## src/rtl/home_inventory_sample_sequencer.sv

```systemverilog
// ============================================================================
// Module      : home_inventory_sample_sequencer
// Description : Periodic sensor-sweep sequencer. It walks an ADC req/ack
//               handshake across the enabled channels and emits snapshots
//               with a never-zero timestamp.
//               The optional ack timeout is enabled by HOME_INVENTORY_SEQ_TIMEOUT_EN.
// Revision    : 1.0 - initial release
// ============================================================================
`default_nettype none

module home_inventory_sample_sequencer #(
    parameter int NCH     = 8,
    parameter int TIMEOUT = 255
) (
    input  logic              clk,
    input  logic              rst,
    input  logic              enable,
    input  logic [31:0]       period,
    input  logic [NCH-1:0]    chan_mask,
    input  logic              err_clr,
    output logic              adc_req,
    output logic [2:0]        adc_ch,
    input  logic              adc_ack,
    input  logic [31:0]       adc_data,
    output logic              sample_valid,
    output logic [31:0]       ts_now,
    output logic [NCH*32-1:0] sample_flat,
    output logic              busy,
    output logic [15:0]       overrun_cnt,
    output logic              timeout_err
);

    localparam int CHW = 3;

    typedef enum logic [1:0] {
        S_IDLE = 2'd0,
        S_REQ  = 2'd1,
        S_DONE = 2'd2
    } state_t;

    state_t              r_state, w_state_nxt;
    logic [31:0]         r_cnt;
    logic [31:0]         r_seq;
    logic [31:0]         r_ts_pend;
    logic [NCH-1:0]      r_mask;
    logic [CHW-1:0]      r_ch;
    logic [NCH*32-1:0]   r_shadow;
    logic [NCH*32-1:0]   w_shadow_nxt;
    logic                w_tick;
    logic                w_timeout;
    logic                w_xfer;
    logic                w_adv;
    logic [CHW:0]        w_first;
    logic [CHW:0]        w_next;
    logic [31:0]         w_seq_inc;

    // Lowest set mask bit at or above lo; MSB of the result flags a hit.
    function automatic logic [CHW:0] first_at_or_above(input logic [NCH-1:0] m, input int lo);
        logic [CHW:0] res;
        res = '0;
        for (int i = NCH - 1; i >= 0; i--) begin
            if (m[i] && (i >= lo)) res = {1'b1, CHW'(i)};
        end
        return res;
    endfunction

    assign w_tick    = enable && (r_cnt == 32'd0);
    assign w_xfer    = (r_state == S_REQ) && adc_ack && !w_timeout;
    assign w_adv     = (r_state == S_REQ) && (adc_ack || w_timeout);
    assign w_first   = first_at_or_above(chan_mask, 0);
    assign w_next    = first_at_or_above(r_mask, int'(r_ch) + 1);
    assign w_seq_inc = (r_seq == 32'hFFFF_FFFF) ? r_seq : r_seq + 32'd1;

    assign adc_req      = (r_state == S_REQ);
    assign adc_ch       = r_ch;
    assign busy         = (r_state != S_IDLE);
    assign sample_valid = (r_state == S_DONE);

    always_comb begin
        w_state_nxt = r_state;
        case (r_state)
            S_IDLE:  if (w_tick) w_state_nxt = w_first[CHW] ? S_REQ : S_DONE;
            S_REQ:   if (w_adv && !w_next[CHW]) w_state_nxt = S_DONE;
            S_DONE:  w_state_nxt = S_IDLE;
            default: w_state_nxt = S_IDLE;
        endcase
    end

    // A timed-out slot is written zero, so the last-channel merge covers both cases.
    always_comb begin
        w_shadow_nxt = r_shadow;
        if (w_adv) w_shadow_nxt[32*int'(r_ch) +: 32] = w_xfer ? adc_data : 32'h0;
    end

    always_ff @(posedge clk or posedge rst) begin
        if (rst) begin
            r_cnt <= '0;
        end else if (!enable) begin
            r_cnt <= '0;
        end else if (r_cnt == 32'd0) begin
            r_cnt <= (period == 32'd0) ? 32'd0 : period - 32'd1;
        end else begin
            r_cnt <= r_cnt - 32'd1;
        end
    end

    always_ff @(posedge clk or posedge rst) begin
        if (rst) begin
            r_state     <= S_IDLE;
            r_seq       <= '0;
            r_ts_pend   <= '0;
            r_mask      <= '0;
            r_ch        <= '0;
            r_shadow    <= '0;
            overrun_cnt <= '0;
            ts_now      <= '0;
            sample_flat <= '0;
        end else begin
            r_state <= w_state_nxt;

            if (w_tick && (r_state == S_IDLE)) begin
                r_mask    <= chan_mask;
                r_shadow  <= '0;
                r_seq     <= w_seq_inc;
                r_ts_pend <= w_seq_inc;
                if (w_first[CHW]) r_ch <= w_first[CHW-1:0];
            end else if (w_tick && (overrun_cnt != 16'hFFFF)) begin
                overrun_cnt <= overrun_cnt + 16'd1;
            end

            if (w_adv) begin
                r_shadow <= w_shadow_nxt;
                if (w_next[CHW]) r_ch <= w_next[CHW-1:0];
            end

            // Publish on entry to DONE; an empty mask skips REQ entirely.
            if ((r_state == S_IDLE) && (w_state_nxt == S_DONE)) begin
                sample_flat <= '0;
                ts_now      <= w_seq_inc;
            end else if ((r_state == S_REQ) && (w_state_nxt == S_DONE)) begin
                sample_flat <= w_shadow_nxt;
                ts_now      <= r_ts_pend;
            end
        end
    end

`ifdef HOME_INVENTORY_SEQ_TIMEOUT_EN
    localparam int TW = $clog2(TIMEOUT + 1);

    logic [TW-1:0] r_wait;
    logic          r_err;

    assign w_timeout   = (r_state == S_REQ) && (r_wait == TW'(TIMEOUT));
    assign timeout_err = r_err;

    always_ff @(posedge clk or posedge rst) begin
        if (rst) begin
            r_wait <= '0;
            r_err  <= 1'b0;
        end else begin
            if ((r_state != S_REQ) || w_adv) r_wait <= '0;
            else                             r_wait <= r_wait + 1'b1;

            if (w_timeout)    r_err <= 1'b1;
            else if (err_clr) r_err <= 1'b0;
        end
    end
`else
    localparam int c_unused_timeout = TIMEOUT;
    logic w_unused_err_clr;

    assign w_unused_err_clr = err_clr;
    assign w_timeout        = 1'b0;
    assign timeout_err      = 1'b0;
`endif

endmodule

`default_nettype wire

```

## config.mk

```make
export PLATFORM = ihp-sg13g2
export DESIGN_NAME = home_inventory_sample_sequencer
export DESIGN_NICKNAME = d
export VERILOG_FILES = /design/src/rtl/home_inventory_sample_sequencer.sv
export SDC_FILE = /design/constraint.sdc
export NUM_CORES = 2
export LEC_CHECK = 0
export ABC_AREA = 1
export BUFFER_PORTS_ARGS = -buffer_cell sg13g2_buf_1
export CORE_MARGIN = 20
export CORE_UTILIZATION = 29
export DETAILED_ROUTE_END_ITERATION = 7
export GPL_ROUTABILITY_DRIVEN = 0
export PLACE_DENSITY = 0.5
export REMOVE_ABC_BUFFERS = 1
export SETUP_SLACK_MARGIN = 0.3
export SYNTH_ARGS = -nofsm -noshare
export SYNTH_HDL_FRONTEND = slang
export SYNTH_SLANG_ARGS = --single-unit
```

## constraint.sdc

```tcl
create_clock -name clk -period 16.3 [get_ports clk]
set_input_delay 4.89 -clock clk [delete_from_list [all_inputs] [get_ports clk]]
set_output_delay 4.89 -clock clk [all_outputs]
set_load 0.02 [all_outputs]
```

Word-level counts from Yosys, hierarchy flattened
Index checks and enable logic that the tools add are counted.

storage, ports and cells
  register bits = 637
  input bits = 77
  word-level logic and storage cells = 91

operators by class
  $add $sub $neg = 6
  magnitude comparators = 8
  equality and inequality tests = 5
  shift-type cells = 2
  muxes and demuxes = 37
  bitwise operators = 1
  reductions and logical operators = 23

operators with widths
  operator                     number
  $mux W256                    5
  $bwmux W256                  1
  $shift A32 B33 Y256 const A  1
  $shiftx A32 B33 Y256         1
  $mux W32                     7
  $logic_not A32 Y1            2
  $mux W4                      16
  $sub A32 B1 Y32 const B      2
  $neg A8 Y33                  1
  $add A32 B1 Y32 const B      1
  $eq A32 B32 Y1 const B       1
  $add A16 B1 Y16 const B      1
  $ge A3 B4 Y1 const A         4
  $ne A16 B16 Y1 const B       1
  $logic_and A1 B1 Y1          15
  $mux W3                      4
  $ge A1 B4 Y1 const A         2
  $ge A2 B4 Y1 const A         2
  $mux W2                      3
  $reduce_bool A2 Y1           3
  $add A3 B1 Y4 const B        1
  $eq A2 B2 Y1 const B         2
  $pmux W2 S2                  1
  $eq A2 B1 Y1 const B         1
  other kinds (4)              4

Logic depth before layout (Yosys ltp)
  depth in word-level cells = 19
  mapped depth = 23
  depth with buffers taken out = 22

Least setup slack after synthesis
OpenSTA, ideal clock, no wires.

  kind = input port to flip-flop
  start point = input period[1]
  end point = register r_cnt[29]
  library setup time = 0.126 ns
  arrival time = 6.894 ns
  path slack = 9.280 ns
  cell stages on the path = 22
  cell sequence = nor2_1 > nand2_1 > nor2_1 > nand2_1 > nor2_1 > nand2_1 > nor2_1 > nand3_1 > buf_2 > nor3_2 > nand4_1 > buf_2 > nor3_2 > nand4_1 > buf_2 > nor2b_1 > buf_2 > nand4_1 > buf_2 > buf_4 > nand3_1 > a21oi_1

on the way
  word-level cells in the longest chain between the ends = 4
  elaborated cells on any way between the ends = 5
  classes of those cells = add/sub: 1; mux: 3; reduce/logical: 1

ends and longest elaborated chain
  element                                                      line  text
  start: declaration                                           18    input logic [31:0] period,
  $sub A32 B1 Y32 / $logic_not A32 Y1 (equally long branches)  101   r_cnt <= (period == 32'd0) ? 32'd0 : period - 32'd1;
  $mux W32 *                                                   101
  $mux W32 *                                                   100   end else if (r_cnt == 32'd0) begin
  $mux W32 *                                                   98    end else if (!enable) begin
  end signal: assignment                                       101
  end signal: assignment                                       103   r_cnt <= r_cnt - 32'd1;
  end: declaration                                             42    logic [31:0] r_cnt;

Mark *: on every way between the ends. The rest lies on a longest branch, timed or not.
A chain may end at the register's enable or synchronous reset.

Worst setup path in the final report
  start point = input period[0]
  end point = register r_cnt[19]

The elaborated chain is that of the path after synthesis.

==> implementation parameters <==
Parameter                              Value

Outcome
  Run status ... finished, violations left
  Failing checks ... max-fanout violations

Clock network
  Clock root buffer ... sg13g2_buf_16
  Maximum clock path buffer count ... 3
  Post-CTS Resized ... 0
  Clock slew seen by the registers of the worst setup and hold paths ... 0.02 ns
  TritonCTS clock tree ... built
  Clock insertion delay at the later pin of the skew report ... between 0.3 and 0.4 ns
  Number of buffers created by CTS ... 97
  Post-CTS setup buffers ... 0
  Number of hold buffers added after cts ... 0
  Number of sinks driven by the clock tree ... 636
  Number of levels in the clock H-tree ... 4

Critical path
  Worst setup path startpoint ... period[0]
  Type of origin of the critical path ... input port
  Timing endpoint of the critical path ... r_cnt[19]$_DFF_PP0_
  Crit Reg-Reg Endpoint ... sample_flat[79]$_DFFE_PP0P_
  Worst setup slack for register-to-register paths ... 11.49 ns
  Source of the worst register-to-register timing path ... r_cnt[0]$_DFF_PP0_
  Worst-path fanout max ... 7
  Worst-case reg-to-reg path depth ... 23
  Critical Path End Type ... flip-flop
  CP required ... 16.51 ns
  Critical path class ... input port to flip-flop
  Data arrival time of the critical path ... 8.11 ns

STA
  Setup slack of the critical path after layout ... 8.40 ns
  Crit share post-route ... 48.5%
  Transition time of the tightest slew-check pin ... 0.667 ns
  RSZ-0062 raised after global routing ... false
  Setup-violating endpoint count in the final report ... 0
  Final hold violation count ... 0
  Final Skew ... 0.0404 ns
  Number of pins with negative max-slew slack in the final report ... 0
  Hold Slack ... 0.283 ns
  Setup TNS ... 0 ns
  Max-slew headroom ... ~73%
  Fin crit period ... 7.90 ns
  Number of max-fanout violations in the final report ... 1
  Peak Freq ... approximately 130 MHz

Drt
  DRC violations left ... 0
  Post-DR wirelength/cell ... roughly 34 um
  Final routed wirelength across all metal layers ... 131000 um
  Violation count after the first detailed-routing iteration ... 986
  Total iterations of the first detailed-routing run ... 4
  Post-route ant nets ... 0
  Via count ... 24000
  Average vias per placed instance ... 6.19

Synth
  Area fraction in compound gates after synthesis ... 19.8%
  Flip-flop cell with the highest count after synthesis ... sg13g2_dfrbpq_1
  Yosys warning total ... 1
  Cell with the most instances after synthesis ... sg13g2_dfrbpq_1
  Xor and xnor fraction of the mapped netlist area ... under 10%
  Commonest cells in the netlist ... 636 x sg13g2_dfrbpq_1, 580 x sg13g2_o21ai_1, 570 x sg13g2_a21oi_1
  Average instance area after synthesis ... 16.6 um2
  Combinational family with the most area after synthesis ... compound AO/OA/AOI/OAI gates
  Biggest area contributors in the synthesized netlist ... sg13g2_dfrbpq_1 58%, sg13g2_o21ai_1 9.9%, sg13g2_a21oi_1 9.7%, sg13g2_nand2_1 6.4%, sg13g2_nor2_1 4.6%
  Synth Cell Area ... about 53000 um2
  Yosys reg bits ... roughly 640
  Sequential element share of the synthesized area ... 58.4%
  Instance count of the mapped netlist ... 3214
  Unique cell type count in the Yosys netlist ... 34
  Area share of the largest cell type after synthesis ... 58.4%
  Cell taking the most area after synthesis ... sg13g2_dfrbpq_1
  Simple logic cell fraction of the synthesized area ... 13.9%
  Mux contribution to synthesized area ... less than 1%

Place
  Quantity of I/O buffers inserted on ports ... 385
  Placed instance area ... 56800 um2
  Worst slack at placement ... 8.01 ns
  DPL Wire Length ... a little over 100000 um
  DP Cell Count ... 3778

Global routing
  Global routing usage summed across all routing layers ... 7.55%
  Global-route track usage on Metal3 ... 11.8%
  GR Layer Usage Metal2 ... 19.2%
  Antenna violations before repair ... 2
  Maximum number of pins on one net before global-route repair ... 17
  Via count of the first global-routing pass ... 25000
  Top Usage Layer GRT ... Metal2
  Metal4 track demand over resource ... 0%
  First-pass GRT wire length ... a little under 200000 um
  Overflow left after global routing ... 0

Layout
  Share of post-route cells with drive strength above 1 ... 3.07%
  Area delta synth->final ... 14.7%
  Antenna diode count ... 0
  Final non-filler cell total ... 3877
  Final core utilization ... 33.7%
  Post-layout nets ... 3954
  Area of all placed cells without fillers ... 61200 um2

Power
  Areal power density over the cells ... 92.8 nW/um2
  Worst supply voltage drop on vdd ... 2.28 mV
  Leak Pwr ... slightly below 8000 nW
  Post-layout total power ... 5.68 mW

Floorplan
  Tap cell instance count ... 0
  Cell row count ... 112
  Die H ... 469 um
  Core Box Area ... 181000 um2
  Die boundary width ... 469 um
  Overall die area ... around 220000 um2
  Ports placed on the boundary ... between 300 and 400
  Starting density of the core ... about 29%

Hold path
  Tightest Hold Check Type ... flip-flop to flip-flop
  Hold-critical path depth ... 2

Flow run
  Reported max-cap violation count ... 0
==> layout by cell type, fill, tap and decap left out, types with 2 or more instances in the layout <==
cell type,synthesis,layout
sg13g2_nor2_2,3,3
sg13g2_nand2b_1,18,18
sg13g2_a21oi_1,570,570
sg13g2_inv_2,2,4
sg13g2_nand3_1,76,76
sg13g2_or2_1,2,2
sg13g2_nand3b_1,3,3
sg13g2_nand2_1,467,467
sg13g2_nand2_2,3,3
sg13g2_a21o_1,10,10
sg13g2_and2_1,6,6
sg13g2_mux2_1,16,16
sg13g2_buf_1,175,825
sg13g2_inv_1,130,130
sg13g2_nand4_1,9,9
sg13g2_nor3_1,7,7
sg13g2_nor2b_1,13,13
sg13g2_xor2_1,6,6
sg13g2_dfrbpq_1,636,636
sg13g2_nor2_1,337,337
sg13g2_buf_16,3,97
sg13g2_o21ai_1,580,580
sg13g2_nor4_1,4,4
sg13g2_nor3_2,9,9
sg13g2_xnor2_1,40,40
==> worst min-delay path by stage <==
stage	start	end	slack (ns)
after global placement	overrun_cnt[12]$_DFFE_PP0P_	overrun_cnt[12]$_DFFE_PP0P_	0.28
final	sample_flat[60]$_DFFE_PP0P_	sample_flat[60]$_DFFE_PP0P_	0.28
after floorplan	r_mask[1]$_DFFE_PP0P_	r_mask[1]$_DFFE_PP0P_	0.28
after CTS	sample_flat[30]$_DFFE_PP0P_	sample_flat[30]$_DFFE_PP0P_	0.29
after detailed placement	sample_flat[30]$_DFFE_PP0P_	sample_flat[30]$_DFFE_PP0P_	0.28
after global routing	r_shadow[131]$_DFFE_PP0P_	sample_flat[131]$_DFFE_PP0P_	0.24
==> metal layers <==
| layer | wire (um) | up-vias | share of wire [%] |
|---|---|---|---|
| Metal2 | 72800 | 11100 | 56 |
| Metal5 | 28 | - | 0.021 |
| Metal1 | - | 12600 | - |
| Metal3 | 56300 | 217 | 43 |
| Metal4 | 1370 | 4 | 1.1 |
==> critical path, cell delays in order <==
cell	delay [ns]
sg13g2_buf_1	0.08
sg13g2_nor2_1	0.10
sg13g2_nand2_1	0.10
sg13g2_nor2_1	0.11
sg13g2_nand2_1	0.10
sg13g2_nor2_1	0.11
sg13g2_nand2_1	0.10
sg13g2_nor2_1	0.13
sg13g2_nand3_1	0.27
sg13g2_nor3_2	0.18
sg13g2_nand4_1	0.30
sg13g2_nor3_2	0.22
sg13g2_nand4_1	0.25
sg13g2_nor2b_1	0.28
sg13g2_nand4_1	0.31
sg13g2_buf_1	0.17
sg13g2_buf_1	0.13
sg13g2_buf_1	0.14
sg13g2_nand3_1	0.09
sg13g2_a21oi_1	0.07
==> sequential cells by signal, summed over array words and instances (netlist names) <==
name,cells
r_shadow,256
sample_flat,256
r_cnt,32
r_ts_pend,32
ts_now,32
overrun_cnt,16
r_mask,7
adc_ch,3
r_state,2
==> logic make-up (layout without fill, tap and decap cells) <==
kind of cell,Yosys count,after routing
AO/OA/AOI/OAI,1161,1161
AND/OR/NAND/NOR,961,961
flip-flops,636,636
buffers and inverters,393,1056
XOR/XNOR,46,46
multiplexers,16,16
other,1,1
==> layout make-up <==
type                            instances  area (um2)
Clock inverter                          2        14.5
Multi-Input combinational cell       2184       18900
Tie cell                                1        7.26
Fill cell                           11800      120000
Clock buffer                           97        4400
Inverter                              132         722
Sequential cell                       636       31200
Timing Repair Buffer                  825        5990
==> report_power, final <==
group          switching (mW)  internal [mW]  total [mW]
clock                   0.480          0.865        1.35
combinational           0.857          0.372        1.23
sequential              0.192           2.90        3.10
total                    1.53           4.14        5.68
Power figures use the tool's default switching activity.
